`config.mk`:
```
export PLATFORM = ihp-sg13g2
export DESIGN_NAME = udp_csum_accum
export DESIGN_NICKNAME = d
export VERILOG_FILES = /design/src/rtl/udp_csum_accum.sv
export SDC_FILE = /design/constraint.sdc
export NUM_CORES = 1
export LEC_CHECK = 0
export BUFFER_PORTS_ARGS = -buffer_cell sg13g2_buf_2
export CAP_MARGIN = 20
export CORE_MARGIN = 20
export CORE_UTILIZATION = 40
export DETAILED_ROUTE_END_ITERATION = 8
export GPL_TIMING_DRIVEN = 0
export PLACE_DENSITY = 0.68
export SETUP_SLACK_MARGIN = 0.02
export SLEW_MARGIN = 20
export SYNTH_ARGS = -nofsm -noshare
export SYNTH_HDL_FRONTEND = slang
export SYNTH_SLANG_ARGS = --single-unit
```
`constraint.sdc`:
```
create_clock -name sys_clk -period 6.6 [get_ports sys_clk]
set_input_delay 0.33 -clock sys_clk [delete_from_list [all_inputs] [get_ports sys_clk]]
set_output_delay 0.33 -clock sys_clk [all_outputs]
set_load 0.02 [all_outputs]
```
`src/rtl/udp_csum_accum.sv`:
```
// Streaming ones'-complement checksum accumulator (IPv4 header / UDP) over a 32-bit byte stream.
// Every adder is a ripple of 4-bit lookahead slices so carry timing stays predictable per slice.

module lca_4bit (
    input  logic [3:0] a,
    input  logic [3:0] b,
    input  logic       cin,
    output logic [3:0] s,
    output logic       cout
);
    logic [3:0] g;
    logic [3:0] p;
    logic [3:0] c;

    assign g = a & b;
    assign p = a ^ b;

    assign c[0] = cin;
    assign c[1] = g[0] | (p[0] & cin);
    assign c[2] = g[1] | (p[1] & g[0]) | (p[1] & p[0] & cin);
    assign c[3] = g[2] | (p[2] & g[1]) | (p[2] & p[1] & g[0]) | (p[2] & p[1] & p[0] & cin);
    assign cout = g[3] | (p[3] & g[2]) | (p[3] & p[2] & g[1]) | (p[3] & p[2] & p[1] & g[0])
                | (p[3] & p[2] & p[1] & p[0] & cin);
    assign s    = p ^ c;
endmodule

module lca_add #(
    parameter int W = 16
) (
    input  logic [W-1:0] a,
    input  logic [W-1:0] b,
    input  logic         cin,
    output logic [W-1:0] s,
    output logic         cout
);
    logic [W/4:0] carry;

    assign carry[0] = cin;

    generate
        for (genvar gi = 0; gi < W / 4; gi++) begin : g_slice
            lca_4bit u_slice (
                .a    (a[4*gi +: 4]),
                .b    (b[4*gi +: 4]),
                .cin  (carry[gi]),
                .s    (s[4*gi +: 4]),
                .cout (carry[gi+1])
            );
        end
    endgenerate

    assign cout = carry[W/4];
endmodule

module udp_csum_accum #(
    parameter int OUT_INVERT   = 1,
    parameter int ZERO_TO_FFFF = 1
) (
    input  logic        sys_clk,
    input  logic        sys_rst,
    input  logic [15:0] seed_in,
    input  logic [31:0] s_axis_tdata,
    input  logic [3:0]  s_axis_tkeep,
    input  logic        s_axis_tvalid,
    input  logic        s_axis_tlast,
    output logic        s_axis_tready,
    output logic [15:0] csum_tdata,
    output logic        csum_tvalid,
    input  logic        csum_tready
);
    typedef enum logic [1:0] {ACCUM, FOLD1, FOLD2, OUT} state_t;

    state_t      state_reg;
    logic [31:0] acc_reg;
    logic        first_reg;
    logic        tready_reg;
    logic        tvalid_reg;
    logic [15:0] tdata_reg;

    logic [7:0]  byte_m [4];
    logic [15:0] w0;
    logic [15:0] w1;
    logic [15:0] pair_sum;
    logic        pair_c;
    logic [31:0] base;
    logic [31:0] beat_sum;
    logic        beat_cout_unused;
    logic [15:0] fold1_sum;
    logic        fold1_c;
    logic [15:0] fold2_sum;
    logic        fold2_cout_unused;
    logic [15:0] inv_sum;
    logic [15:0] final_sum;
    logic        in_hs;

    // Bytes outside tkeep contribute zero, which also pads an odd trailing byte.
    generate
        for (genvar gi = 0; gi < 4; gi++) begin : g_mask
            assign byte_m[gi] = s_axis_tkeep[gi] ? s_axis_tdata[8*gi +: 8] : 8'h00;
        end
    endgenerate

    assign w0   = {byte_m[0], byte_m[1]};
    assign w1   = {byte_m[2], byte_m[3]};
    assign base = first_reg ? {16'h0000, seed_in} : acc_reg;

    lca_add #(.W(16)) u_pair (
        .a (w0), .b (w1), .cin (1'b0), .s (pair_sum), .cout (pair_c)
    );

    lca_add #(.W(32)) u_beat (
        .a (base), .b ({15'h0000, pair_c, pair_sum}), .cin (1'b0),
        .s (beat_sum), .cout (beat_cout_unused)
    );

    lca_add #(.W(16)) u_fold1 (
        .a (acc_reg[15:0]), .b (acc_reg[31:16]), .cin (1'b0),
        .s (fold1_sum), .cout (fold1_c)
    );

    // Second fold injects the single carry bit through cin; it cannot carry out again.
    lca_add #(.W(16)) u_fold2 (
        .a (acc_reg[15:0]), .b (16'h0000), .cin (acc_reg[16]),
        .s (fold2_sum), .cout (fold2_cout_unused)
    );

    assign inv_sum   = (OUT_INVERT != 0) ? ~acc_reg[15:0] : acc_reg[15:0];
    assign final_sum = ((ZERO_TO_FFFF != 0) && (inv_sum == 16'h0000)) ? 16'hFFFF : inv_sum;
    assign in_hs     = s_axis_tvalid && tready_reg;

    always_ff @(posedge sys_clk) begin
        if (sys_rst) begin
            state_reg  <= ACCUM;
            acc_reg    <= 32'h0;
            first_reg  <= 1'b1;
            tready_reg <= 1'b0;
            tvalid_reg <= 1'b0;
            tdata_reg  <= 16'h0000;
        end else begin
            case (state_reg)
                ACCUM: begin
                    tready_reg <= !(in_hs && s_axis_tlast);
                    if (in_hs) begin
                        acc_reg   <= beat_sum;
                        first_reg <= 1'b0;
                        if (s_axis_tlast) begin
                            state_reg <= FOLD1;
                        end
                    end
                end
                FOLD1: begin
                    acc_reg   <= {15'h0000, fold1_c, fold1_sum};
                    state_reg <= FOLD2;
                end
                FOLD2: begin
                    acc_reg   <= {16'h0000, fold2_sum};
                    state_reg <= OUT;
                end
                OUT: begin
                    // Result is loaded once from the fully folded accumulator, then held.
                    if (!tvalid_reg) begin
                        tvalid_reg <= 1'b1;
                        tdata_reg  <= final_sum;
                    end else if (csum_tready) begin
                        tvalid_reg <= 1'b0;
                        acc_reg    <= 32'h0;
                        first_reg  <= 1'b1;
                        tready_reg <= 1'b1;
                        state_reg  <= ACCUM;
                    end
                end
                default: state_reg <= ACCUM;
            endcase
        end
    end

    assign s_axis_tready = tready_reg;
    assign csum_tvalid   = tvalid_reg;
    assign csum_tdata    = tdata_reg;
endmodule
```
# Word-level counts from Yosys, hierarchy flattened
# Index checks and enable logic that the tools add are counted.
# totals
ff_bits	53
# op_classes
reduce_logical	11
n_bitwise	415
n_mux	22
eq_ne	7
# ops
operator	count
1-bit bitwise AND	249
32-bit 2-to-1 mux	4
32-bit one-hot mux with 4 select lines	1
4-bit XOR	32
1-bit bitwise OR	118
4-bit bitwise AND	12
8-bit 2-to-1 mux	4
16-bit logical NOT	1
16-bit 2-to-1 mux	1
16-bit NOT	1
2-bit 2-to-1 mux	4
2-bit inequality test (second input constant)	4
2-bit one-hot mux with 4 select lines	1
4-bit AND reduction	2
3-bit AND reduction	2
1-bit 2-to-1 mux	5
4-bit by 1-bit bitwise AND with 4-bit output	1
2-bit equality test (second input constant)	2
1-bit one-hot mux with 2 select lines	2
4-bit by 1-bit XOR with 4-bit output	1
2-bit by 1-bit equality test with 1-bit output (second input constant)	1
1-bit logical AND	2
2-bit logical NOT	1
2-bit AND reduction	1
3 further kinds	3

# Logic depth before layout (Yosys ltp)
# Gate-level depths: netlist of the first run.
# logic_depth
depth_word	27
depth_mapped	20

# Cells and area by module
# From an unflattened synthesis of the first run, not the netlist that was laid out.
# unflattened
cells_unflattened	760
area_unflattened_um2	10217.3
# modules_own_cells
module	n_inst	cells_each	seq_area_each_um2	area_per_inst_um2
udp_csum_accum	1	320	2596.4	5428.0
lca_4bit	20	22	0.0	239.5

# Worst setup path before layout of the first run
# No wires, ideal clock.
# synth_path
path_type	in2reg
startpoint	input s_axis_tdata[10]
endpoint	register acc_reg[20]
path_slack_ps	4024
t_arrival_ps	2457
stages	19
path_buffers	5
cell_sequence	buf_16 > xnor2_1 > o21ai_1 > a22oi_1 > buf_4 > o21ai_1 > buf_8 > o21ai_1 > o21ai_1 > xor2_1 > xnor2_1 > nand3_1 > a221oi_1 > buf_2 > o21ai_1 > buf_4 > or2_1 > a21o_1 > a21o_1
# synth_via
elab_chain_cells	24
elab_cells_between_ends	103
cone_classes	mux: 3; bitwise: 100
# synth_lines
element	line_no	rtl
start: declaration	62	input logic [31:0] s_axis_tdata,
8-bit 2-to-1 mux (*)	99	assign byte_m[gi] = s_axis_tkeep[gi] ? s_axis_tdata[8*gi +: 8] : 8'h00;
4-bit bitwise AND / 4-bit XOR (equally long branches)	15, 16	
1-bit bitwise AND, on equally long branches	n/a	
1-bit bitwise OR (tied with other cells)	22	assign cout = g[3] | (p[3] & g[2]) | (p[3] & p[2] & g[1]) | (p[3] & p[2] & p[1] & g[0])
1-bit bitwise OR / 1-bit bitwise AND (equally long branches)	22	
1-bit bitwise OR	22	
1-bit bitwise AND, on equally long branches	23, 20, 21	
1-bit bitwise OR, on equally long branches	23, 20, 21	
[... 7 more ...]	n/a	
1-bit bitwise OR (tied with other cells) (2 in a row)	22	
1-bit bitwise OR / 1-bit bitwise AND (equally long branches)	22, 23	
1-bit bitwise OR	23	| (p[3] & p[2] & p[1] & p[0] & cin);
1-bit bitwise AND	23	
1-bit bitwise OR (*)	23	
4-bit XOR (*)	24	assign s = p ^ c;
32-bit 2-to-1 mux (*)	143	if (in_hs) begin
32-bit one-hot mux with 4 select lines (*)	140	case (state_reg)
end signal: assignment	144	acc_reg <= beat_sum;
end signal: assignment	152	acc_reg <= {15'h0000, fold1_c, fold1_sum};
end signal: assignment	156	acc_reg <= {16'h0000, fold2_sum};
end: declaration	74	logic [31:0] acc_reg;
# Every way passes the cells marked *; elsewhere a longest branch is shown, timed or not. The select of a mux whose other input is x is not followed.
# A chain may end at the register's enable or synchronous reset.

# Worst setup path in the final report of the first run
# layout_path
startpoint	input s_axis_tdata[26]
endpoint	register acc_reg[20]
# The elaborated chain is that of the path after synthesis.

==> results by group, run 1 <==
Clock network
  – Cts repair resizes: 0
  – Setup bufs post-CTS: 0
  – Clock-pin transition on the worst setup and hold timing paths: 0.03 ns
  – Number of H-tree levels: 3
  – Later-pin clock latency in the skew report: 0.18 ns
  – Maximum root-to-sink buffer count: 2
  – CTS Buf Count: 9
  – CTS tree: built
  – Post-CTS Hold Buffers: 0
  – CTS sink cnt: 53
  – Clk root buf: buf_8

Timing
  – Final hold vios: 0
  – Slew margin rel.: 86.93%
  – Slew Viols, Final: 0
  – Final setup vio count: 0
  – Setup TNS: 0 ns
  – Actual slew at the worst max-slew pin: 0.3278 ns
  – Period utilization: 52.10%
  – Worst Skew: 0.003811 ns
  – Pins over their fanout limit: 0
  – RSZ-0062 raised after global routing: false
  – Tmin final: 3.439 ns
  – FMAX: 290.8 MHz
  – Setup slack after layout: 3.161 ns

Route
  – Residual DRC: 0
  – DRT antenna net count: 0
  – Pre-antenna DRT Iters: 5
  – Avg Vias per Cell: 6.257
  – Via count: 7340
  – Initial DRC count: 461
  – Routed len/inst: 24.56 um
  – Wirelength, routed: 28810 um

GRT
  – GRT Overall Usage: 8.430%
  – Grt Metal4 use: 0.1775%
  – Metal3 Track Usage GR: 13.70%
  – Metal2 global-route usage: 20.63%
  – Vias in the first global route: 7077
  – Antenna violations before repair: 0
  – Largest net degree at the start of global routing: 9
  – First-pass GRT wire length: 45370 um
  – Congestion Overflow GR: 0
  – Grt peak-use layer: Metal2

Placed design
  – Dpl hpwl: 24230 um
  – Port Buffers: 65
  – Gpl congestion: 0.5363
  – Place WS: 2.986 ns
  – Placed cell count: 1161

Setup path
  – Crit path kind: in2reg
  – CP max stage delay: 0.24 ns
  – WP data required: 6.66 ns
  – Crit path DAT: 3.50 ns
  – CP delay by family, top: compound AO/OA/AOI/OAI gates
  – Worst-path maximum fanout: 8
  – Critical-path top delay cell: o21ai_1
  – Critical Path Most Common Cell: buf_1
  – Worst-path cell chain: buf_2, buf_16, buf_1, a21oi_2, o21ai_1, a22oi_1, o21ai_1, buf_8, buf_1, or2_1, buf_1, a221oi_1, nor3_1, a22oi_1, mux2_1, nand4_1, o21ai_1, buf_4, buf_1, or2_1, a21o_1, a21o_1
  – Critical Path End Type: register
  – Startpoint Class: input port
  – R2r setup slk: 3.56 ns
  – Worst path buffer plus inverter count: 8

Synth
  – Register bit total from synthesis: 53
  – Post-synth cell types: 38
  – Mapped Area: 11930 sq um
  – Register area share after synthesis: 21.77%
  – Mean post-synth cell area: 12.02 sq um
  – Cell count after synthesis: 992
  – Synth Warn #: 1

Min path
  – Worst min path class: reg2reg

Power and ir drop
  – Sw power: 0.3616 mW
  – Gate power share: 40.2%
  – Reg power frac: 43.1%
  – Power Density: 81.99 nW/um^2
  – Internal cell power: 0.7443 mW
  – Sw Ratio: 32.67%
  – Clock power frac: 16.7%
  – Leak: 987.2 nW
  – Peak supply drop: 0.003055 V

Floorplan
  – Die area: 45230 sq um
  – Starting Density: 41.62%
  – # IOs: 75
  – Well Taps: 0
  – CORE AREA: 28660 sq um
  – Die H: 212.7 um
  – Die X: 212.7 um
  – Standard-cell rows: 44

Run
  – Max-cap viol count: 0

Cells and area
  – ANT cells: 0
  – Fin cells: 1173
  – Area growth from synthesis to layout: 13.19%
  – Final nets: 1229
  – Share of post-route cells with drive strength above 1: 9.122%
  – Commonest cells after routing, fill and taps aside: buf_1, nand2_1, o21ai_1
  – Fin util: 47.11%
  – Most common cell after layout, fill and taps aside: buf_1
  – Max FFs per register: 32

Outcome
  – Outcome: completed
==> metal layers <==
layer   part of all wire, %  wire (um)  vias up
Metal2                   49      14220     3280
Metal1                    -          -     3790
Metal4                  5.1       1458        6
Metal5                0.073         21        -
Metal3                   46      13110      264
==> power groups by stage <==
stage	sequential, mW	combinational, mW	clock [mW]
after floorplan	0.483	0.307	0
after global placement	0.481	0.411	0
after detailed placement	0.482	0.437	0
after CTS	0.478	0.439	0.188
after global routing	0.479	0.485	0.201
final	0.478	0.445	0.184
==> worst paths after layout <==
path                                                  from                         end  cells after the start
worst max-delay path                      s_axis_tdata[26]    acc_reg[20]$_SDFFE_PP0P_                     22
worst min-delay path            csum_tdata[0]$_SDFFE_PP0P_  csum_tdata[0]$_SDFFE_PP0P_                      2
worst max register to register      first_reg$_SDFFE_PP1P_    acc_reg[20]$_SDFFE_PP0P_                     19
worst min register to register  csum_tdata[0]$_SDFFE_PP0P_  csum_tdata[0]$_SDFFE_PP0P_                      2
==> area by class of cell <==
type	instances	area [sq um]
Fill cell	1854	15160
Multi-Input combinational cell	803	8197
Sequential cell	53	2596
Timing Repair Buffer	117	967.1
Buffer	91	887.2
Tie cell	53	384.7
Inverter	44	239.5
Clock buffer	9	212.3
Clock inverter	3	16.33
==> synth_stat cells (all sizes together) <==
library cell,n,area share (%)
nor4,13,1.3
a22oi,33,3.0
o21ai,88,6.7
nor3,30,2.4
and4,3,0.37
nand2b,21,1.6
and2,44,3.3
or2,23,1.7
inv,44,2.0
buf,91,7.4
nand3b,5,0.53
nor2,83,5.1
and3,15,1.6
a21o,23,2.5
xnor2,61,7.4
xor2,30,3.7
mux2,15,2.3
dfrbpq,53,22
or3,9,0.96
a221oi,45,5.5
nand4,10,0.91
tiehi,1,0.061
nand2,113,7.0
or4,4,0.49
nor2b,18,1.4
nand3,43,3.3
a21oi,74,5.7
==> worst reg2reg max path: cells and delay by family, from the launching register on <==
kind	cells	stage delay, ns
compound gates	11	1.55
buf+inv	6	0.95
simple gates	2	0.24
flops	1	0.17
==> metrics by stage <==
stage / instance area (sq um) / hold WS (ns) / total power [mW]
floorplan: 12310 / 0.3274 / 0.7905
global placement: 12890 / 0.2989 / 0.8923
detailed placement: 13270 / 0.2948 / 0.9189
CTS: 13500 / 0.3038 / 1.105
global route: 13500 / 0.3164 / 1.165
finish: 13500 / 0.2981 / 1.107
==> kinds of logic after synthesis <==
family                    after synthesis  synth area share [%]
buffers and inverters                 135                 9.447
xor gates and xnor gates               91                 11.08
other                                   1               0.06085
muxes                                  15                 2.282
AOI/OAI and AO/OA                     263                 23.31
and+or+nand+nor                       434                 32.05
DFF                                    53                 21.77
Note: power is estimated with default switching activity, not from simulation.
==> run 2: changes to the inputs <==
Settings changed: PLACE_DENSITY 0.68 to 0.7.
Clock period 6.6 ns to 2.9 ns, I/O delays scaled along.
==> run 2 against run 1 <==
  * Clock power grew 130%
  * Routed wire length rose by 2.5%
  * Utilization is 1.5 points higher
  * Highest routed layer unchanged
  * First-iteration DRC count rose by 15%
  * Final area grew 3.3%
  * Clock skew rose by 0.0016 ns
  * Largest power group unchanged
  * Critical endpoint is now acc_reg[26]$_SDFFE_PP0P_
  * Setup slack got worse by 3.0 ns
==> results by group, run 2 (synthesized netlist as in run 1, its figures left out) <==
Cells and area
  – Fin cells: 1212
  – Area growth from synthesis to layout: 16.88%
  – Commonest cells after routing, fill and taps aside: buf_1, nand2_1, o21ai_1
  – Share of post-route cells with drive strength above 1: 10.73%
  – Multi-input gate area: 8248 sq um
  – Fillers: 1805
  – Max FFs per register: 32
  – ANT cells: 0
  – Final nets: 1268
  – Sequential Area: 2596 sq um
  – Most common cell after layout, fill and taps aside: buf_1

Floorplan
  – # IOs: 75
  – Die H: 212.7 um
  – Standard-cell rows: 44
  – CORE AREA: 28660 sq um
  – Die X: 212.7 um
  – Starting Density: 41.62%
  – Die area: 45230 sq um
  – Well Taps: 0

Route
  – Routed len/inst: 24.38 um
  – Via count: 7419
  – Pre-antenna DRT Iters: 5
  – Avg Vias per Cell: 6.121
  – Initial DRC count: 532
  – DRT antenna net count: 0
  – Residual DRC: 0
  – Wirelength, routed: 29540 um

Clock network
  – CTS sink cnt: 53
  – Post-CTS Hold Buffers: 0
  – Later-pin clock latency in the skew report: 0.18 ns
  – Clock-pin transition on the worst setup and hold timing paths: 0.03 ns
  – CTS Buf Count: 9
  – Maximum root-to-sink buffer count: 2
  – CTS tree: built
  – Number of H-tree levels: 3
  – Clk root buf: buf_8

Placed design
  – Dpl hpwl: 24040 um
  – Placed cell count: 1161
  – Port Buffers: 65
  – Gpl congestion: 0.5228

Setup path
  – WP data required: 2.94 ns
  – Critical Path End Type: register
  – Crit path kind: in2reg
  – R2R depth: 19
  – Crit path DAT: 2.77 ns
  – Worst-path maximum fanout: 8
  – Startpoint Class: input port

Timing
  – Worst Skew: 0.005400 ns
  – Slew Viols, Final: 0
  – Final hold vios: 0
  – Final setup vio count: 0
  – Tmin final: 2.727 ns
  – Actual slew at the worst max-slew pin: 0.3211 ns
  – Slew margin rel.: 87.19%
  – FMAX: 366.7 MHz
  – Pins over their fanout limit: 0
  – Period utilization: 94.03%

GRT
  – Largest net degree at the start of global routing: 9
  – First-pass GRT wire length: 45840 um
  – GRT Overall Usage: 8.516%
  – Antenna violations before repair: 0
  – Vias in the first global route: 7116
  – Congestion Overflow GR: 0

Power and ir drop
  – Leak: 968.8 nW
  – Power Density: 184.5 nW/um^2
  – Total Power: 2.572 mW
  – Peak supply drop: 0.006401 V

Min path
  – Worst min path class: in2reg
  – Min-Delay Path Depth: 2

Outcome
  – Outcome: completed

Run
  – Max-cap viol count: 0
## run 2: area by class of cell
| type | count | area share (%) |
|---|---|---|
| Buffer | 88 | 6.221 |
| Tie cell | 53 | 2.759 |
| Inverter | 44 | 1.731 |
| Clock buffer | 9 | 1.523 |
| Sequential cell | 53 | 18.62 |
| Timing Repair Buffer | 159 | 9.865 |
| Clock inverter | 3 | 0.1171 |
| Multi-Input combinational cell | 803 | 59.16 |
## run 2: where the power goes
part | total (mW) | internal [mW] | switching (mW)
combinational | 1.06 | 0.418 | 0.637
clock | 0.425 | 0.232 | 0.192
sequential | 1.09 | 1.07 | 0.0176
## run 2: path summary, 6_finish.rpt
path	start	end	slack (ns)
worst min-delay path	s_axis_tlast	s_axis_tready$_SDFFE_PP0P_	0.16
worst max-delay path	s_axis_tdata[26]	acc_reg[26]$_SDFFE_PP0P_	0.17
worst max register to register	acc_reg[1]$_SDFFE_PP0P_	acc_reg[26]$_SDFFE_PP0P_	0.25
worst min register to register	csum_tdata[0]$_SDFFE_PP0P_	csum_tdata[0]$_SDFFE_PP0P_	0.30
## run 2: routing by layer
| layer | track usage [%] | wire length [um] | vias up |
|---|---|---|---|
| Metal2 | 20.81 | 14740 | 3303 |
| Metal1 | - | - | 3860 |
| Metal4 | 0.4340 | 1510 | 7 |
| Metal5 | 0 | 55 | - |
| Metal3 | 13.67 | 13240 | 249 |
## run 2: repair_timing
action,in CTS,in global routing
setup endpoints to repair,15,18
setup buffers,12,30
gates cloned,0,0
gates resized for setup,8,25
pin swaps,14,24
## run 2: stage by stage
| stage | setup TNS, ns | utilization, % | setup slack, ns | instance area [sq um] | hold WS [ns] |
|---|---|---|---|---|---|
| after CTS | 0 | 47.50 | 0.001981 | 13610 | 0.1487 |
| after floorplan | 0 | - | 0.5087 | 12310 | 0.2316 |
| after global routing | -0.08446 | 48.65 | -0.03821 | 13940 | 0.1553 |
| after detailed placement | -6.461 | 46.31 | -0.5255 | 13270 | 0.2933 |
| final | 0 | 48.65 | 0.1732 | 13940 | 0.1563 |
| after global placement | 0 | 44.99 | 0.07759 | 12890 | 0.3006 |
## run 2: critical path, cell delays in order
cell	delay, ns
buf_4	0.07
buf_16	0.07
buf_8	0.08
nand2b_1	0.06
nand3_1	0.09
a22oi_1	0.11
buf_4	0.14
o21ai_1	0.09
buf_8	0.09
buf_8	0.08
xnor2_1	0.13
a221oi_1	0.25
nand2_1	0.10
o21ai_1	0.20
nand3_1	0.14
a221oi_1	0.15
buf_2	0.12
o21ai_1	0.12
buf_4	0.11
buf_8	0.08
nor2_2	0.10
mux2_1	0.19
o21ai_1	0.04
==> run 3: changes to the inputs <==
--- a/config.mk
+++ b/config.mk
@@ -8,5 +8,5 @@
 export BUFFER_PORTS_ARGS = -buffer_cell sg13g2_buf_2
 export CAP_MARGIN = 20
-export CORE_MARGIN = 20
+export CORE_MARGIN = 25
 export CORE_UTILIZATION = 40
 export DETAILED_ROUTE_END_ITERATION = 8
==> constraint.sdc (replaced) <==
create_clock -name sys_clk -period 2.9 [get_ports sys_clk]
set_input_delay 0.145 -clock sys_clk [delete_from_list [all_inputs] [get_ports sys_clk]]
set_output_delay 0.145 -clock sys_clk [all_outputs]
set_load 0.005 [all_outputs]
==> run 3 against run 2 <==
  * Routed wire length decreased by 0.24%
  * Flip-flop and latch count unchanged
  * Fmax rose by 0.72%
  * Sequential power is essentially flat
  * Via count rose by 1.5%
  * Sequential share of layout area up 0.077 points
  * Final cell count unchanged
  * Setup slack gained 0.020 ns
  * Register-to-register slack is essentially flat
  * Non-clock buffer count did not move
  * Final area is 0.27% lower
==> results by group, run 3 (synthesized netlist as in run 1, its figures left out) <==
Placed design
  – DP Area: 13270 sq um
  – Place WS: -0.4395 ns
  – Port Buffers: 65
  – Dpl hpwl: 24280 um
  – Gpl congestion: 0.5032

Clock network
  – CTS Buf Count: 9
  – Maximum root-to-sink buffer count: 2
  – Later-pin clock latency in the skew report: 0.18 ns
  – Number of H-tree levels: 3
  – Clk root buf: buf_8
  – CTS sink cnt: 53
  – CTS tree: built
  – Clock-pin transition on the worst setup and hold timing paths: 0.03 ns

Timing
  – Slew margin rel.: 87.14%
  – Actual slew at the worst max-slew pin: 0.3226 ns
  – Period utilization: 93.35%
  – Hold_ws: 0.1622 ns
  – Setup TNS: 0 ns
  – Final setup vio count: 0
  – Tmin final: 2.707 ns
  – Setup slack after layout: 0.1928 ns
  – Pins over their fanout limit: 0
  – Slew Viols, Final: 0
  – Final hold vios: 0
  – Worst Skew: 0.005851 ns
  – FMAX: 369.4 MHz

Floorplan
  – Die H: 222.7 um
  – CORE AREA: 29230 sq um
  – # IOs: 75
  – Standard-cell rows: 45
  – Die area: 49590 sq um
  – Well Taps: 0
  – Starting Density: 40.81%
  – Die X: 222.7 um

GRT
  – Congestion Overflow GR: 0
  – Antenna violations before repair: 0
  – GRT Overall Usage: 7.819%
  – First-pass GRT wire length: 45610 um
  – Largest net degree at the start of global routing: 9
  – Vias in the first global route: 7091

Cells and area
  – Fin util: 47.57%
  – Most common cell after layout, fill and taps aside: buf_1
  – Commonest cells after routing, fill and taps aside: buf_1, nand2_1, o21ai_1
  – Area growth from synthesis to layout: 16.56%
  – ANT cells: 0
  – Post-route cell area: 13900 sq um
  – Final nets: 1268
  – Share of post-route cells with drive strength above 1: 10.40%
  – Max FFs per register: 32

Setup path
  – WP data required: 2.96 ns
  – Crit path DAT: 2.77 ns
  – R2r startpoint: acc_reg[12]$_SDFFE_PP0P_
  – CP Depth: 23
  – Worst-path maximum fanout: 8
  – Crit path to: acc_reg[29]$_SDFFE_PP0P_
  – Crit path kind: in2reg
  – CP delay by family, top: compound AO/OA/AOI/OAI gates
  – R2R depth: 18
  – Critical-path top delay cell: a221oi_1
  – R2r setup slk: 0.25 ns
  – Worst-path cell chain: buf_2, buf_16, buf_8, nand2b_1, a21oi_1, a22oi_1, buf_4, o21ai_1, buf_8, buf_1, xnor2_1, a221oi_1, nand2_1, o21ai_1, nand3_1, a221oi_1, buf_2, o21ai_1, buf_1, buf_1, nor4_2, nor2b_1, mux2_1
  – CP max stage delay: 0.24 ns
  – Worst path buffer plus inverter count: 9
  – Worst r2r dst: acc_reg[20]$_SDFFE_PP0P_
  – Startpoint Class: input port
  – Critical Path Source: s_axis_tdata[26]
  – Critical Path End Type: register

Power and ir drop
  – Leak: 1009 nW
  – Internal cell power: 1.726 mW
  – Sw Ratio: 32.66%
  – Reg power frac: 42.7%
  – Gate power share: 40.9%
  – Sw power: 0.8376 mW
  – Peak supply drop: 0.007311 V
  – Power Density: 184.4 nW/um^2
  – Clock power frac: 16.4%

Run
  – Max-cap viol count: 0

Route
  – Routed len/inst: 24.32 um
  – DRT antenna net count: 0
  – Via count: 7528
  – Residual DRC: 0
  – Wirelength, routed: 29470 um
  – Avg Vias per Cell: 6.211
  – Pre-antenna DRT Iters: 5
  – Initial DRC count: 564

Outcome
  – Outcome: completed

Min path
  – Worst min path class: in2reg
==> run 3: cell count changes in the layout (fill, tap and decap cells not counted), moves of 2 or more <==
cell and change:
nand2_2 -2, dfrbpq_2 +2, nand2_1 +2, a21oi_1 +3, a21oi_2 -3, dfrbpq_1 -2
==> run 3: final cells by class <==
cell class,instances,area [sq um]
sequential,53,2600
inverter,44,241.3
clock inverter,3,16.33
fill,1846,15330
buffer,86,851.0
timing repair buffer,161,1381
tie,53,384.7
clock buffer,9,212.3
multi-input combinational,803,8217
==> run 3: worst min-delay path by stage <==
stage	start	endpoint	slack (ns)	cells after the start
global route	s_axis_tlast	s_axis_tready$_SDFFE_PP0P_	0.15	2
finish	s_axis_tlast	s_axis_tready$_SDFFE_PP0P_	0.16	2
floorplan	s_axis_tlast	s_axis_tready$_SDFFE_PP0P_	0.23	1
global placement	csum_tdata[0]$_SDFFE_PP0P_	csum_tdata[0]$_SDFFE_PP0P_	0.30	2
CTS	s_axis_tlast	s_axis_tready$_SDFFE_PP0P_	0.15	2
detailed placement	csum_tdata[14]$_SDFFE_PP0P_	csum_tdata[14]$_SDFFE_PP0P_	0.30	2
==> run 3: stage by stage <==
| stage | total power [mW] | std cells |
|---|---|---|
| detailed placement | 2.087 | 1161 |
| floorplan | 1.793 | 1044 |
| global route | 2.708 | 1212 |
| CTS | 2.516 | 1182 |
| finish | 2.564 | 1212 |
| global placement | 2.025 | 1109 |
==> run 3: what timing repair did <==
| action | CTS | global route |
|---|---|---|
| resized for setup | 5 | 23 |
| endpoints found under the setup margin | 13 | 18 |
| hold buffers | 0 | 0 |
| setup buffers | 9 | 35 |
| pin swaps | 9 | 34 |
| endpoints found under the hold margin | 0 | 0 |
==> run 3: power by group through the flow <==
stage               registers [mW]  logic, mW  clock network (mW)
finish                        1.09       1.05               0.422
global route                  1.10       1.15               0.455
CTS                           1.09       1.00               0.430
detailed placement            1.10      0.990                   0
global placement              1.10      0.930                   0
floorplan                     1.09      0.699                   0
==> run 3: per-layer routing <==
metal   GRT usage, %  vias up  routed length [um]
Metal1             -     3858                   -
Metal2         18.34     3397               14020
Metal3         13.43      271               14060
Metal4             0        2                1370
Metal5             0        -                  21
